File: config.mk
export PLATFORM = asap7
export DESIGN_NAME = mult_div_unit
export DESIGN_NICKNAME = d
export VERILOG_FILES = /design/src/rtl/mult_div_unit_pkg.sv /design/src/rtl/mult_div_unit.sv
export SDC_FILE = /design/constraint.sdc
export NUM_CORES = 1
export LEC_CHECK = 0
export ABC_AREA = 1
export BUFFER_PORTS_ARGS = -buffer_cell BUFx2_ASAP7_75t_R
export CORE_MARGIN = 2
export CORE_UTILIZATION = 35
export CORNER = TC
export CTS_CLUSTER_DIAMETER = 30
export DETAILED_ROUTE_END_ITERATION = 7
export PLACE_DENSITY = 0.49
export SYNTH_ARGS = -nofsm -noshare
export SYNTH_HDL_FRONTEND = slang
export SYNTH_SLANG_ARGS = --single-unit
export TNS_END_PERCENT = 20
File: constraint.sdc
# times in ps, capacitances in fF
create_clock -name clk -period 500 [get_ports clk]
set_clock_uncertainty 20 [all_clocks]
set_input_delay 25 -clock clk [delete_from_list [all_inputs] [get_ports clk]]
set_output_delay 25 -clock clk [all_outputs]
set_load 1 [all_outputs]
File: src/rtl/mult_div_unit_pkg.sv
// Shared constants for the iterative multiply/divide unit: operation
// encodings, FSM state encoding, iteration count and small decode helpers.
package mult_div_unit_pkg;

    // Operation encodings on the op input
    localparam logic [1:0] OP_MULT  = 2'b00;
    localparam logic [1:0] OP_MULTU = 2'b01;
    localparam logic [1:0] OP_DIV   = 2'b10;
    localparam logic [1:0] OP_DIVU  = 2'b11;

    // FSM state encoding
    localparam logic [1:0] ST_IDLE  = 2'b00;
    localparam logic [1:0] ST_CALC  = 2'b01;
    localparam logic [1:0] ST_FIXUP = 2'b10;

    // One iteration per operand bit
    localparam int ITER_COUNT = 32;

    function automatic logic op_is_div(input logic [1:0] op);
        return op[1];
    endfunction

    function automatic logic op_is_signed(input logic [1:0] op);
        return ~op[0];
    endfunction

    // Magnitude of a value, treated as two's complement only when en is set.
    // 0x80000000 maps to itself, which is the correct unsigned magnitude.
    function automatic logic [31:0] abs32(input logic [31:0] v, input logic en);
        return (en && v[31]) ? (32'd0 - v) : v;
    endfunction

endpackage

File: src/rtl/mult_div_unit.sv
// Iterative 32x32 multiply / 32/32 divide unit.
// Multiply: radix-2 shift-add on operand magnitudes, 64-bit product in {acc,mq}.
// Divide: restoring shift-subtract, remainder in acc, quotient in mq.
// A single 33-bit adder/subtractor serves both paths; signs are applied in
// FIXUP. Handshake: start is sampled only while idle (busy=0); the result on
// hi/lo is valid from the cycle where done pulses until the next completion.
module mult_div_unit
    import mult_div_unit_pkg::*;
(
    input  logic        clk,
    input  logic        rst_n,
    input  logic        start,
    input  logic [1:0]  op,
    input  logic [31:0] a,
    input  logic [31:0] b,
    output logic        busy,
    output logic        done,
    output logic [31:0] hi,
    output logic [31:0] lo
);

    logic [1:0]  state;
    logic [5:0]  count;
    logic        div_q;     // operation in flight is a divide
    logic        neg_lo;    // negate product (multiply) or quotient (divide)
    logic        neg_hi;    // negate remainder (signed divide only)
    logic [31:0] acc;       // product high half / partial remainder
    logic [31:0] mq;        // multiplier -> product low half / dividend -> quotient
    logic [31:0] opnd_b;    // multiplicand or divisor magnitude

    logic        in_signed;
    logic        in_div;
    logic [31:0] mag_a;
    logic [31:0] mag_b;
    logic        in_neg;

    logic [32:0] add_x;
    logic [32:0] add_y;
    logic [33:0] add_res;

    logic [63:0] prod_fix;
    logic [31:0] quo_fix;
    logic [31:0] rem_fix;

    assign busy = (state != ST_IDLE);

    // Decode the incoming request into operand magnitudes and result sign
    always_comb begin
        in_signed = op_is_signed(op);
        in_div    = op_is_div(op);
        mag_a     = abs32(a, in_signed);
        mag_b     = abs32(b, in_signed);
        in_neg    = in_signed & (a[31] ^ b[31]);
    end

    // Shared 33-bit adder: add for multiply, subtract (borrow = ~bit33) for divide
    always_comb begin
        add_x   = div_q ? {acc, mq[31]} : {1'b0, acc};
        add_y   = {1'b0, opnd_b};
        add_res = {1'b0, add_x} + {1'b0, add_y ^ {33{div_q}}} + {33'd0, div_q};
    end

    // Sign correction of the magnitude result
    always_comb begin
        prod_fix = neg_lo ? (64'd0 - {acc, mq}) : {acc, mq};
        quo_fix  = neg_lo ? (32'd0 - mq) : mq;
        rem_fix  = neg_hi ? (32'd0 - acc) : acc;
    end

    // Control FSM and iteration datapath
    always_ff @(posedge clk) begin
        if (!rst_n) begin
            state  <= ST_IDLE;
            count  <= 6'd0;
            done   <= 1'b0;
            hi     <= 32'd0;
            lo     <= 32'd0;
            div_q  <= 1'b0;
            neg_lo <= 1'b0;
            neg_hi <= 1'b0;
            acc    <= 32'd0;
            mq     <= 32'd0;
            opnd_b <= 32'd0;
        end else begin
            done <= 1'b0;
            case (state)
                ST_IDLE: begin
                    if (start) begin
                        div_q <= in_div;
                        count <= 6'd0;
                        if (in_div && (b == 32'd0)) begin
                            // Divide by zero: FIXUP passes acc/mq straight through
                            acc    <= a;
                            mq     <= 32'hFFFF_FFFF;
                            opnd_b <= 32'd0;
                            neg_lo <= 1'b0;
                            neg_hi <= 1'b0;
                            state  <= ST_FIXUP;
                        end else if (in_div) begin
                            acc    <= 32'd0;
                            mq     <= mag_a;
                            opnd_b <= mag_b;
                            neg_lo <= in_neg;
                            neg_hi <= in_signed & a[31];
                            state  <= ST_CALC;
                        end else begin
                            acc    <= 32'd0;
                            mq     <= mag_b;
                            opnd_b <= mag_a;
                            neg_lo <= in_neg;
                            neg_hi <= 1'b0;
                            state  <= ST_CALC;
                        end
                    end
                end
                ST_CALC: begin
                    count <= count + 6'd1;
                    if (div_q) begin
                        if (add_res[33]) begin
                            acc <= add_res[31:0];
                            mq  <= {mq[30:0], 1'b1};
                        end else begin
                            acc <= {acc[30:0], mq[31]};
                            mq  <= {mq[30:0], 1'b0};
                        end
                    end else begin
                        if (mq[0]) begin
                            acc <= add_res[32:1];
                            mq  <= {add_res[0], mq[31:1]};
                        end else begin
                            acc <= {1'b0, acc[31:1]};
                            mq  <= {acc[0], mq[31:1]};
                        end
                    end
                    if (count == 6'(ITER_COUNT - 1)) begin
                        state <= ST_FIXUP;
                    end
                end
                ST_FIXUP: begin
                    if (div_q) begin
                        hi <= rem_fix;
                        lo <= quo_fix;
                    end else begin
                        hi <= prod_fix[63:32];
                        lo <= prod_fix[31:0];
                    end
                    done  <= 1'b1;
                    state <= ST_IDLE;
                end
                default: begin
                    state <= ST_IDLE;
                end
            endcase
        end
    end

endmodule

======== After elaboration in Yosys (flattened, before gate mapping) ========
Index checks and enable logic that the tools add are counted.
word-level totals
  logic and storage cells ................. 72
  input bits .............................. 69
  output and inout bits ................... 66
  register bits after elaboration ......... 172
operators by class
  mux-type cells .......................... 33
  bitwise logic cells ..................... 5
  reductions and logical operators ........ 10
  $add $sub $neg .......................... 8
  eq/ne operators ......................... 5
operators by type and width
  operator                                                               count
  32-bit 2-to-1 mux                                                      18
  32-bit one-hot mux with 2 select lines                                 2
  1-bit by 32-bit subtractor with 32-bit output, first input constant    4
  64-bit 2-to-1 mux                                                      1
  1-bit by 64-bit subtractor with 64-bit output, first input constant    1
  33-bit by 33-bit adder with 34-bit output                              1
  34-bit by 1-bit adder with 34-bit output                               1
  33-bit 2-to-1 mux                                                      1
  32-bit by 33-bit XOR with 33-bit output                                1
  32-bit zero test                                                       1
  6-bit one-hot mux with 2 select lines                                  1
  6-bit by 1-bit adder with 6-bit output, second input constant          1
  6-bit by 5-bit equality test with 1-bit output, second input constant  1
  2-bit 2-to-1 mux                                                       3
  6-bit 2-to-1 mux                                                       1
  2-bit AND reduction                                                    3
  1-bit 2-to-1 mux                                                       5
  2-bit != test, second input constant                                   2
  2-bit one-hot mux with 2 select lines                                  1
  2-bit nonzero test                                                     2
  1-bit logical AND                                                      3
  1-bit AND                                                              2
  2-bit by 1-bit equality test with 1-bit output, second input constant  1
  2-bit equality test, second input constant                             1
  3 further kinds                                                        3

======== Longest topological paths before layout ========
Gate-level depths: netlist (run 1).
  depth in word-level cells ............... 7
  gate-level depth with buffers ........... 20
  gate-level depth less buffers ........... 18

======== Worst setup path after synthesis (run 1) ========
Ideal clock, no wire load.
  path type ............................... register -> register
  start point ............................. reg div_q
  end point ............................... reg acc[3]
  clock period less this slack ............ 460.9 ps
  slack ................................... 39.1 ps
  cell stages (with the launch flop) ...... 18
  buffers on the path ..................... 4
  data required time ...................... 458.4 ps
  arrival ................................. 419.3 ps
  setup time .............................. 21.6 ps
  cells stage by stage .................... DFFHQNx1 > BUFx12f > BUFx12f > BUFx12f > NAND2x2 > OAI21x1 > XOR2x2 > NAND2x2 > NOR2x1 > INVx1 > OAI21x1 > AOI21x1 > OAI21x1 > BUFx6f > NOR2x1 > OAI21x1 > NAND2x1 > AOI21x1
between the ends
  longest elaborated chain between the ends .. 6
  elaborated cells between the ends (all ways) .. 8
  those cells by class .................... add/sub (2); mux (5); bitwise (1)
ends and longest elaborated chain
  element                                                                              RTL line                                    text
  start: declaration                                                                   mult_div_unit.sv:24                         logic div_q;
  start signal: assignment                                                             mult_div_unit.sv:89                         div_q <= in_div;
  33-bit 2-to-1 mux / 32-bit by 33-bit XOR with 33-bit output (equally long branches)  mult_div_unit.sv:58, mult_div_unit.sv:60
  33-bit by 33-bit adder with 34-bit output                                            mult_div_unit.sv:60                         add_res = {1'b0, add_x} + {1'b0, add_y ^ {33{div_q}}} + {33'd0, div_q};
  34-bit by 1-bit adder with 34-bit output                                             mult_div_unit.sv:60
  32-bit 2-to-1 mux, on equally long branches                                          mult_div_unit.sv:127, mult_div_unit.sv:119
  32-bit 2-to-1 mux *                                                                  mult_div_unit.sv:118                        if (div_q) begin
  32-bit one-hot mux with 2 select lines *                                             mult_div_unit.sv:86                         case (state)
  end signal: assignment                                                               mult_div_unit.sv:120                        acc <= add_res[31:0];
  end signal: assignment                                                               mult_div_unit.sv:128                        acc <= add_res[32:1];
  end signal: assignment                                                               mult_div_unit.sv:131                        acc <= {1'b0, acc[31:1]};
  end: declaration                                                                     mult_div_unit.sv:27                         logic [31:0] acc;
Every way passes the cells marked *; elsewhere a longest branch is shown, timed or not.
A chain may end at the register's enable or synchronous reset.

======== Worst setup path in the final report (run 1) ========
  start point ............................. reg div_q
  end point ............................... reg acc[18]
The elaborated chain is that of the path after synthesis.

==> summary.txt, run 1 <==
=====================================================================================
Crit Path Class                                                               reg2reg
Buffers on Ports                                                                  134
Routed WL per cell                                                            2.92 µm
Slew @ Worst Pin                                                               203 ps
Most used flip-flop cell after synthesis                                 DFFHQNx1_ASAP7_75t_R
Worst-case headroom to the max-slew limit                                       0.366
End of the worst register-to-register path                               acc[18]$_SDFFE_PN0P_
Most used cells in the layout excluding fill and tap cells               320 x INVx1_ASAP7_75t_R, 298 x AO21x1_ASAP7_75t_R, 247 x BUFx2_ASAP7_75t_R
WP data arrival                                                                545 ps
Max-cap violation count                                                             0
Total wirelength of the detailed-routed design                                9.02 mm
Fill cell instance count of the final layout                                     4089
Cell area reported after detailed placement                                   292 µm²
Startpoint of the lowest-slack hold path                                        op[1]
Ports placed on the boundary                                                      135
All-Layer GR Usage                                                              0.104
Detail Route Antenna Nets                                                           0
Gp weighted congestion                                                          0.637
Router iterations before antenna repair                                             4
Core area                                                                     764 µm²
Final routed DRC violation total                                                    0
ANT cells                                                                           0
End point of the most critical hold path                                 mq[23]$_SDFFE_PN0P_
Power per cell area                                                       6460 mW/mm²
CTS tree                                                                         done
Starting Density                                                                0.354
Number of flip-flops and latches in the synthesized netlist                       172
Number of global-route vias before repair                                       20393
Area of the die                                                           0.00101 mm²
Number of H-tree levels                                                             4
Worst hold path class                                                          in2reg
Sequential share of the synthesized area                                        0.185
Bufs on Longest Clock Path                                                          2
Reg2reg setup slack                                                             -4 ps
Final setup violation count                                                         8
CTS root buffer                                                          BUFx8_ASAP7_75t_R
Vertical die dimension                                                        31.8 µm
Count of non-filler cells in the finished layout                                 3086
Clock sink count                                                                  172
Top fanout value on the critical path                                              28
Overall die width                                                             31.8 µm
Violated checks                                                          negative setup slack
IR drop worst, VDD                                                            3.62 mV
Launching element type of the critical path                                  register
Max-slew violation total from the final report                                      0
Fraction of layout instances using a drive strength above 1                     0.350
Status                                                                   finished, violations left
Largest net degree at the start of global routing                                  76
Hold Path Cell Cnt                                                                  4
Setup TNS after final layout                                                 -14.7 ps
CTS buffer count                                                                   17
Post-layout util                                                                0.415
Area growth syn-to-layout                                                       17.0%
Sort of element at the end of the critical path                              register
Count of yosys warnings during synthesis                                            1
Violation count after the first detailed-route iteration                          449
Rows                                                                              102
Final Net Count                                                                  2887
Global-route wire length before repair                                        12.8 mm
Fin crit share                                                                   1.01
Gr ovfl total                                                                       0
Number of instances in the synthesized netlist                                   2467
Setup repair after global routing missed its margin                               yes
Most frequent standard cell in the layout excluding fill and tap cells   INVx1_ASAP7_75t_R
Required time of the worst setup path                                          541 ps
Leakage Power                                                                  291 nW
Clock-pin slew of the registers on the worst-case setup and hold paths          15 ps
Proportion of synthesized flip-flops having asynchronous set or reset               0
Beginning of the worst register-to-register path                         div_q$_SDFFE_PN0P_
Via total after detailed routing                                                23451
Setup Slack @ Placement                                                      -8.48 ps
Setup slack after layout                                                     -3.62 ps
Number of cells in the design after placement                                    2885
Area of the mapped netlist                                                    271 µm²
Final critical path time including I/O delays and setup                        504 ps
Mean post-synth cell area                                                   0.110 µm²
Cell count of the worst reg-to-reg path                                            16
Final number of hold-violating endpoints                                            0
Detailed Place HPWL                                                           7.21 mm
Clock latency reported for the late side of the worst-skew pair                 87 ps
Mapped Nets                                                                      2537
Fin area                                                                      317 µm²
Distinct cells, synth                                                              44
Vias per inst                                                                    7.60
Achievable frequency                                                         1.99 GHz
=====================================================================================
## critical path, cell delays in order (launching register included)
cell and delay, ps:
DFFHQNx3_ASAP7_75t_R 80, BUFx12f_ASAP7_75t_R 28, BUFx12f_ASAP7_75t_R 22, NAND2x2_ASAP7_75t_R 21
OAI21x1_ASAP7_75t_R 22, XOR2x2_ASAP7_75t_R 44, NAND2x2_ASAP7_75t_R 21, NOR2x1_ASAP7_75t_R 15
NAND2x1_ASAP7_75t_R 21, AOI21x1_ASAP7_75t_R 22, OAI21x1_ASAP7_75t_R 23, NAND2x1_ASAP7_75t_R 13
XOR2x2_ASAP7_75t_R 41, NOR2x1_ASAP7_75t_R 14, NOR2x1_ASAP7_75t_R 18, OAI21x1_ASAP7_75t_R 12
AOI21x1_ASAP7_75t_R 17
## cells in the mapped netlist (all sizes together), types with 10 or more instances
| master | number | area, µm² |
|---|---|---|
| INV | 331 | 14.5 |
| AO21 | 300 | 26.2 |
| NOR2 | 241 | 21.3 |
| NAND2 | 229 | 20.7 |
| AOI21 | 196 | 22.9 |
| OAI21 | 194 | 22.6 |
| DFFHQN | 172 | 50.2 |
| XOR2 | 145 | 23.3 |
| BUF | 141 | 12.0 |
| OA21 | 117 | 11.9 |
| AND2 | 109 | 9.59 |
| AND3 | 67 | 5.86 |
| XNOR2 | 49 | 7.87 |
| OR3 | 33 | 2.89 |
| AND4 | 22 | 2.25 |
| OAI22 | 15 | 2.19 |
| AO22 | 13 | 1.71 |
| NAND3 | 12 | 1.92 |
| AOI22 | 11 | 1.60 |
| AOI221 | 10 | 2.04 |
## worst max-delay path by stage
stage,from,slack [ps],cells after the start,end
floorplan,div_q$_SDFFE_PN0P_,39,17,acc[3]$_SDFFE_PN0P_
global placement,div_q$_SDFFE_PN0P_,-7,16,acc[15]$_SDFFE_PN0P_
detailed placement,div_q$_SDFFE_PN0P_,-8,16,acc[15]$_SDFFE_PN0P_
CTS,div_q$_SDFFE_PN0P_,-3,19,acc[31]$_SDFFE_PN0P_
global route,div_q$_SDFFE_PN0P_,-16,19,acc[22]$_SDFFE_PN0P_
finish,div_q$_SDFFE_PN0P_,-4,16,acc[18]$_SDFFE_PN0P_
## layout make-up
cell class              count  area, µm²  share of cell area
repair buffers            472       40.4               0.127
clock inverters            11       2.51             0.00791
well taps                 256       7.46              0.0236
flip-flops and latches    172       50.2               0.158
inverters                 331       14.7              0.0465
multi-input cells        1823        195               0.617
clock buffers              21       6.27              0.0198
## power breakdown
group          internal [W]  total (W)  leakage, nW  switching (W)
combinational      0.000472    0.00105          241       0.000580
sequential         0.000457   0.000498         38.5      0.0000410
clock              0.000283   0.000498         11.6       0.000215
total               0.00121    0.00205          291       0.000836
## layer usage
layer / wire length, µm / part of all wire / vias up / track usage
M6: 0 / 0 / 2 / 0
M4: 871 / 0.097 / 157 / 0.0271
M5: 208 / 0.023 / 2 / 0.0185
M3: 4220 / 0.47 / 1423 / 0.204
M2: 3700 / 0.41 / 13042 / 0.257
M7: 14 / 0.0016 / - / 0.00138
M1: - / - / 8825 / -
## state kept, by name (all words and copies together) (netlist names)
register and flops:
acc 32, count 6, div_q 1, done 1, hi 32, lo 32
mq 32, neg_hi 1, neg_lo 1, opnd_b 32, state 2
## cell families (layout without fill, tap and decap cells)
group,count (synthesis),count (layout),synth area share
AOI/OAI and AO/OA,881,881,0.349
and+or+nand+nor,745,745,0.252
buffers and inverters,472,835,0.0980
xor gates and xnor gates,194,194,0.115
DFF,172,172,0.185
adders and majority gates,3,3,0.00172
## stage by stage
step                power (W)  hold slack, ps
global placement      0.00149            40.5
floorplan             0.00129            28.2
global route          0.00210           0.557
finish                0.00205            2.94
detailed placement    0.00149            40.9
CTS                   0.00202          0.0247
## what timing repair did
item	in CTS	in global routing
endpoints found under the setup margin	25	33
setup buffers	29	25
pin swaps	20	50
hold buffers	113	0
hold endpoints to repair	71	0
resized for setup	25	27
cloned	3	0
Note: power is estimated with default switching activity, not from simulation.
==> run 2: changes to the inputs <==
RECOVER_POWER = 100   (was default)
==> summary.txt, run 2 (same netlist as run 1, synthesis figures left out) <==
=====================================================================================
Number of H-tree levels                                                             4   unchanged
Max-cap violation count                                                             0   unchanged
Power per cell area                                                       6470 mW/mm²   +0.14%
Number of global-route vias before repair                                       20393   unchanged
Via total after detailed routing                                                23550   +0.42%
Bufs on Longest Clock Path                                                          2   unchanged
Setup TNS after final layout                                                  -139 ps   -125 ps
CP Buf/Inv Count                                                                    2   unchanged
Fin crit share                                                                   1.03   +0.0206
Post-layout util                                                                0.414   -0.000477
IR drop worst, VDD                                                            3.62 mV   -0.12%
Fin area                                                                      317 µm²   -0.11%
Fill cell instance count of the final layout                                     4095   +0.15%
Largest net degree at the start of global routing                                  76   unchanged
Setup Slack @ Placement                                                      -8.48 ps   unchanged
CTS buffer count                                                                   17   unchanged
Router iterations before antenna repair                                             4   unchanged
Reg2reg setup slack                                                            -14 ps   -10 ps
All-Layer GR Usage                                                              0.104   unchanged
Final routed DRC violation total                                                    0   unchanged
Detail Route Antenna Nets                                                           0   unchanged
Detailed Place HPWL                                                           7.21 mm   unchanged
Ports placed on the boundary                                                      135   unchanged
Worst-case headroom to the max-slew limit                                       0.303   -0.0626
Chain of cells forming the critical path                                 BUFx12f > BUFx12f > NAND2x2 > OAI21x1 > XOR2x2 > NAND2x2 > NOR2x1 > NAND2x1 > AOI21x1 > OAI21x1 > NAND2x1 > XOR2x2 > NOR2x1 > NOR2x1 > OAI21x1 > AOI21x1
Launching element type of the critical path                                  register
Number of cells in the design after placement                                    2885   unchanged
Total wirelength of the detailed-routed design                                9.02 mm   about the same
Clock-pin slew of the registers on the worst-case setup and hold paths          15 ps   about the same
Top fanout value on the critical path                                              28   unchanged
CTS tree                                                                         done
Cell area reported after detailed placement                                   292 µm²   unchanged
Largest stage delay on the critical path                                        80 ps   about the same
Rows                                                                              102   unchanged
Vertical die dimension                                                        31.8 µm   unchanged
Most frequent standard cell in the layout excluding fill and tap cells   INVx1_ASAP7_75t_R
Worst hold path class                                                          in2reg
CTS root buffer                                                          BUFx8_ASAP7_75t_R
Gp weighted congestion                                                          0.637   unchanged
ANT cells                                                                           0   unchanged
Starting Density                                                                0.354   unchanged
Fraction of layout instances using a drive strength above 1                     0.349   -0.00106
Slew @ Worst Pin                                                               223 ps   +20.0 ps
Max-slew violation total from the final report                                      0   unchanged
Sort of element at the end of the critical path                              register
Slowest-stage cell, CP                                                   DFFHQNx3_ASAP7_75t_R
Clock sink count                                                                  172   unchanged
Vias per inst                                                                    7.63   +0.42%
Final Net Count                                                                  2887   unchanged
Area of the die                                                           0.00101 mm²   unchanged
Required time of the worst setup path                                          540 ps   about the same
Buffers on Ports                                                                  134   unchanged
Violation count after the first detailed-route iteration                          489   +8.9%
Routed WL per cell                                                            2.92 µm   about the same
Setup repair after global routing missed its margin                               yes
Final setup violation count                                                        27   +19
Status                                                                   finished, violations left
WP data arrival                                                                554 ps   +9 ps
Count of non-filler cells in the finished layout                                 3086   unchanged
Gr ovfl total                                                                       0   unchanged
Core area                                                                     764 µm²   unchanged
Leakage Power                                                                  290 nW   -0.36%
Overall die width                                                             31.8 µm   unchanged
Clock latency reported for the late side of the worst-skew pair                 88 ps   about the same
Final number of hold-violating endpoints                                            0   unchanged
Crit Path Class                                                               reg2reg
Area growth syn-to-layout                                                       16.9%
Top cell family by delay on the critical path                            simple AND/OR/NAND/NOR gates
Setup slack after layout                                                     -13.9 ps   -10.3 ps
Most used cells in the layout excluding fill and tap cells               321 x INVx1_ASAP7_75t_R, 299 x AO21x1_ASAP7_75t_R, 254 x BUFx2_ASAP7_75t_R
Global-route wire length before repair                                        12.8 mm   unchanged
Achievable frequency                                                         1.95 GHz   -2.0%
Final critical path time including I/O delays and setup                        514 ps   +10.3 ps
Violated checks                                                          negative setup slack
=====================================================================================
==> run 2: area by class of cell <==
class | instances | area (µm²) | area share
flip-flops and latches | 172 | 50.2 | 0.159
clock buffers | 21 | 6.27 | 0.0198
inverters | 331 | 14.7 | 0.0465
clock inverters | 11 | 2.51 | 0.00792
well taps | 256 | 7.46 | 0.0236
multi-input cells | 1823 | 195 | 0.617
repair buffers | 472 | 40.2 | 0.127
==> run 2: worst register-to-register path: cells and delay by family (launching register included) <==
family                 cells  stage delay [ps]
AO/OA/AOI/OAI              5               99
XOR/XNOR                   2               87
flip-flops                 1               80
buffers and inverters      2               52
AND/OR/NAND/NOR            7              153
==> run 2: repair_timing <==
action	in CTS	in global routing
setup endpoints to repair	25	33
cloned	3	0
setup buffers	29	25
hold buffers	113	0
gates resized for setup	25	27
endpoints found under the hold margin	71	0
pin swaps	20	50
==> run 2: worst paths after layout <==
kind / start / to / cells past startpoint
worst max-delay path: div_q$_SDFFE_PN0P_ / acc[18]$_SDFFE_PN0P_ / 16
worst min-delay path: op[1] / mq[23]$_SDFFE_PN0P_ / 4
worst max register to register: div_q$_SDFFE_PN0P_ / acc[18]$_SDFFE_PN0P_ / 16
worst min register to register: count[0]$_SDFFE_PN0P_ / count[1]$_SDFFE_PN0P_ / 1
==> run 2: report_power, final <==
group / leakage [nW] / internal [W] / switching (W)
Sequential: 38.5 / 0.000457 / 0.0000410
Combinational: 240 / 0.000472 / 0.000580
Clock: 11.6 / 0.000283 / 0.000215
==> run 2: routing by layer <==
layer | routed length, µm | global-route usage
M4 | 863 | 0.0271
M7 | 14 | 0.00138
M6 | 0 | 0
M3 | 4220 | 0.204
M2 | 3710 | 0.257
M5 | 204 | 0.0185
==> run 2: metrics by stage <==
stage	hold slack (ps)	power [W]
3_3_place_gp	40.5	0.00149
2_1_floorplan	28.2	0.00129
3_5_place_dp	40.9	0.00149
6_report	2.21	0.00205
4_1_cts	0.0247	0.00202
5_1_grt	-0.0428	0.00210
==> run 3: changes to the inputs <==
clock period = 630 ps   (was 500 ps; I/O delays follow)
==> summary.txt, run 3 (same netlist as run 1, synthesis figures left out) <==
=====================================================================================
Detail Route Antenna Nets                                                           0   unchanged
CTS tree                                                                         done
All-Layer GR Usage                                                              0.101   -0.00375
Violation count after the first detailed-route iteration                          436   -11%
Required time of the worst setup path                                          668 ps   +128 ps
End point of the most critical hold path                                 mq[30]$_SDFFE_PN0P_
Final number of hold-violating endpoints                                            0   unchanged
CTS buffer count                                                                   17   unchanged
Slowest-stage cell, CP                                                   DFFHQNx3_ASAP7_75t_R
Number of H-tree levels                                                             4   unchanged
Via total after detailed routing                                                22159   -5.9%
Count of non-filler cells in the finished layout                                 2861   -7.3%
Net switching fraction of the power                                             0.409   +0.000515
Pint                                                                       0.000909 W   -25%
Worst hold path class                                                          in2reg
Fin crit share                                                                  0.973   -0.0548
Clock sink count                                                                  172   unchanged
Flop pwr share                                                                  0.261   +0.018
Number of global-route vias before repair                                       19458   -4.6%
Achievable frequency                                                         1.63 GHz   -16%
Global-route wire length before repair                                        12.4 mm   -3.4%
Reg2reg setup slack                                                             17 ps   +31 ps
Core area                                                                     764 µm²   unchanged
Fraction of layout instances using a drive strength above 1                     0.284   -0.0654
Vertical die dimension                                                        31.8 µm   unchanged
Setup repair after global routing missed its margin                                no
Status                                                                   finished, violations left
Beginning of the worst register-to-register path                         div_q$_SDFFE_PN0P_
Router iterations before antenna repair                                             4   unchanged
CTS root buffer                                                          BUFx8_ASAP7_75t_R
Comb pwr share                                                                  0.480   -0.034
Proportion of power drawn by the clock network                                  0.259   +0.016
Most used cells in the layout excluding fill and tap cells               327 x INVx1_ASAP7_75t_R, 299 x AO21x1_ASAP7_75t_R, 238 x NOR2x1_ASAP7_75t_R
Gr ovfl total                                                                       0   unchanged
Total wirelength of the detailed-routed design                                8.63 mm   -4.3%
Setup TNS after final layout                                                     0 ps   +139 ps
Depth of the critical timing path with buffers and inverters included              15   -1
Max-slew violation total from the final report                                    165   +165
Violated checks                                                          max-slew violations
Starting Density                                                                0.354   unchanged
Routed WL per cell                                                            3.02 µm   +3.2%
Switching pwr                                                              0.000629 W   -25%
Hold Path Cell Cnt                                                                  6   +2
Top fanout value on the critical path                                              66   +140%
Top cell family by delay on the critical path                            simple AND/OR/NAND/NOR gates
Final critical path time including I/O delays and setup                        613 ps   +99.1 ps
Worst-case headroom to the max-slew limit                                      -0.271   -0.574
IR drop worst, VDD                                                            2.76 mV   -24%
Startpoint of the lowest-slack hold path                                        b[30]
ANT cells                                                                           0   unchanged
End of the worst register-to-register path                               acc[16]$_SDFFE_PN0P_
Launching element type of the critical path                                  register
Area growth syn-to-layout                                                       8.33%
Largest stage delay on the critical path                                        78 ps   -2 ps
Number of cells in the design after placement                                    2749   -4.7%
Final setup violation count                                                         0   -100%
Sort of element at the end of the critical path                              register
Most frequent standard cell in the layout excluding fill and tap cells   INVx1_ASAP7_75t_R
Gp weighted congestion                                                          0.627   -1.7%
Cell count of the worst reg-to-reg path                                            15   -1
Detailed Place HPWL                                                           6.87 mm   -4.6%
Final Net Count                                                                  2663   -7.8%
Slew @ Worst Pin                                                               407 ps   +184 ps
Area of the die                                                           0.00101 mm²   unchanged
Ports placed on the boundary                                                      135   unchanged
Max-cap violation count                                                             0   unchanged
Rows                                                                              102   unchanged
CP Buf/Inv Count                                                                    3   +1
Overall die width                                                             31.8 µm   unchanged
Leakage Power                                                                  251 nW   -13%
Bufs on Longest Clock Path                                                          2   unchanged
Largest net degree at the start of global routing                                  76   unchanged
Clock-pin slew of the registers on the worst-case setup and hold paths          15 ps   about the same
Power per cell area                                                       5240 mW/mm²   -19%
WP data arrival                                                                651 ps   +97 ps
Crit Path Class                                                               reg2reg
Chain of cells forming the critical path                                 BUFx6f > NAND2x1 > OAI21x1 > XOR2x2 > NAND2x2 > NOR2x1 > AND2x2 > INVx1 > OAI21x1 > AOI21x1 > BUFx2 > NOR2x1 > NOR2x1 > OAI21x1 > AOI21x1
Buffers on Ports                                                                  134   unchanged
Final routed DRC violation total                                                    0   unchanged
Clock latency reported for the late side of the worst-skew pair                 89 ps   about the same
Vias per inst                                                                    7.75   +1.5%
=====================================================================================
## run 3: how the worst max path moves through the flow
stage	end	start	slack [ps]
6_report	acc[16]$_SDFFE_PN0P_	div_q$_SDFFE_PN0P_	17
2_1_floorplan	acc[3]$_SDFFE_PN0P_	div_q$_SDFFE_PN0P_	169
5_1_grt	acc[15]$_SDFFE_PN0P_	div_q$_SDFFE_PN0P_	21
3_3_place_gp	acc[19]$_SDFFE_PN0P_	div_q$_SDFFE_PN0P_	88
4_1_cts	acc[19]$_SDFFE_PN0P_	div_q$_SDFFE_PN0P_	71
3_5_place_dp	acc[25]$_SDFFE_PN0P_	div_q$_SDFFE_PN0P_	82
## run 3: final cells by class
type | count | area, µm²
clock buffers | 23 | 6.74
clock inverters | 8 | 1.60
fillers | 3991 | 471
inverters | 331 | 14.6
multi-input cells | 1823 | 194
flip-flops and latches | 172 | 50.2
well taps | 256 | 7.46
repair buffers | 248 | 18.9
## run 3: tightest hold or removal path, stage by stage
cell and delay (ps):
BUFx2_ASAP7_75t_R 15, INVx1_ASAP7_75t_R 13, XOR2x2_ASAP7_75t_R 28, AOI21x1_ASAP7_75t_R 10, OAI21x1_ASAP7_75t_R 14, AOI21x1_ASAP7_75t_R 11
## run 3: timing repair
item                                   4_1_cts  5_1_grt
endpoints found under the hold margin       58        2
resized for setup                            0        0
hold buffers                                79        2
setup buffers                                0        0
## run 3: layer usage
layer / track usage / wire, µm / vias up
M1: - / - / 8376
M2: 0.250 / 3660 / 12423
M3: 0.199 / 4060 / 1241
M4: 0.0247 / 766 / 119
M5: 0.0141 / 138 / 0
M6: 0 / 0 / 0
M7: 0 / 0 / -
## run 3: through the flow
stage | util | hold slack [ps] | instance area, µm² | setup WS [ps] | power [W]
floorplan | - | 34.7 | 271 | 169 | 0.00102
global placement | 0.366 | 40.3 | 280 | 88.5 | 0.00113
detailed placement | 0.366 | 39.5 | 280 | 82.3 | 0.00113
CTS | 0.384 | 0.104 | 294 | 71.0 | 0.00154
global route | 0.384 | 1.25 | 294 | 20.8 | 0.00158
finish | 0.384 | 2.83 | 294 | 17.0 | 0.00154
## run 3: power by group through the flow
| stage | logic (W) | clock network, W | registers [W] |
|---|---|---|---|
| 2_1_floorplan | 0.000629 | 0 | 0.000395 |
| 3_3_place_gp | 0.000722 | 0 | 0.000411 |
| 3_5_place_dp | 0.000724 | 0 | 0.000411 |
| 4_1_cts | 0.000734 | 0.000401 | 0.000402 |
| 5_1_grt | 0.000768 | 0.000413 | 0.000403 |
| 6_report | 0.000738 | 0.000398 | 0.000401 |
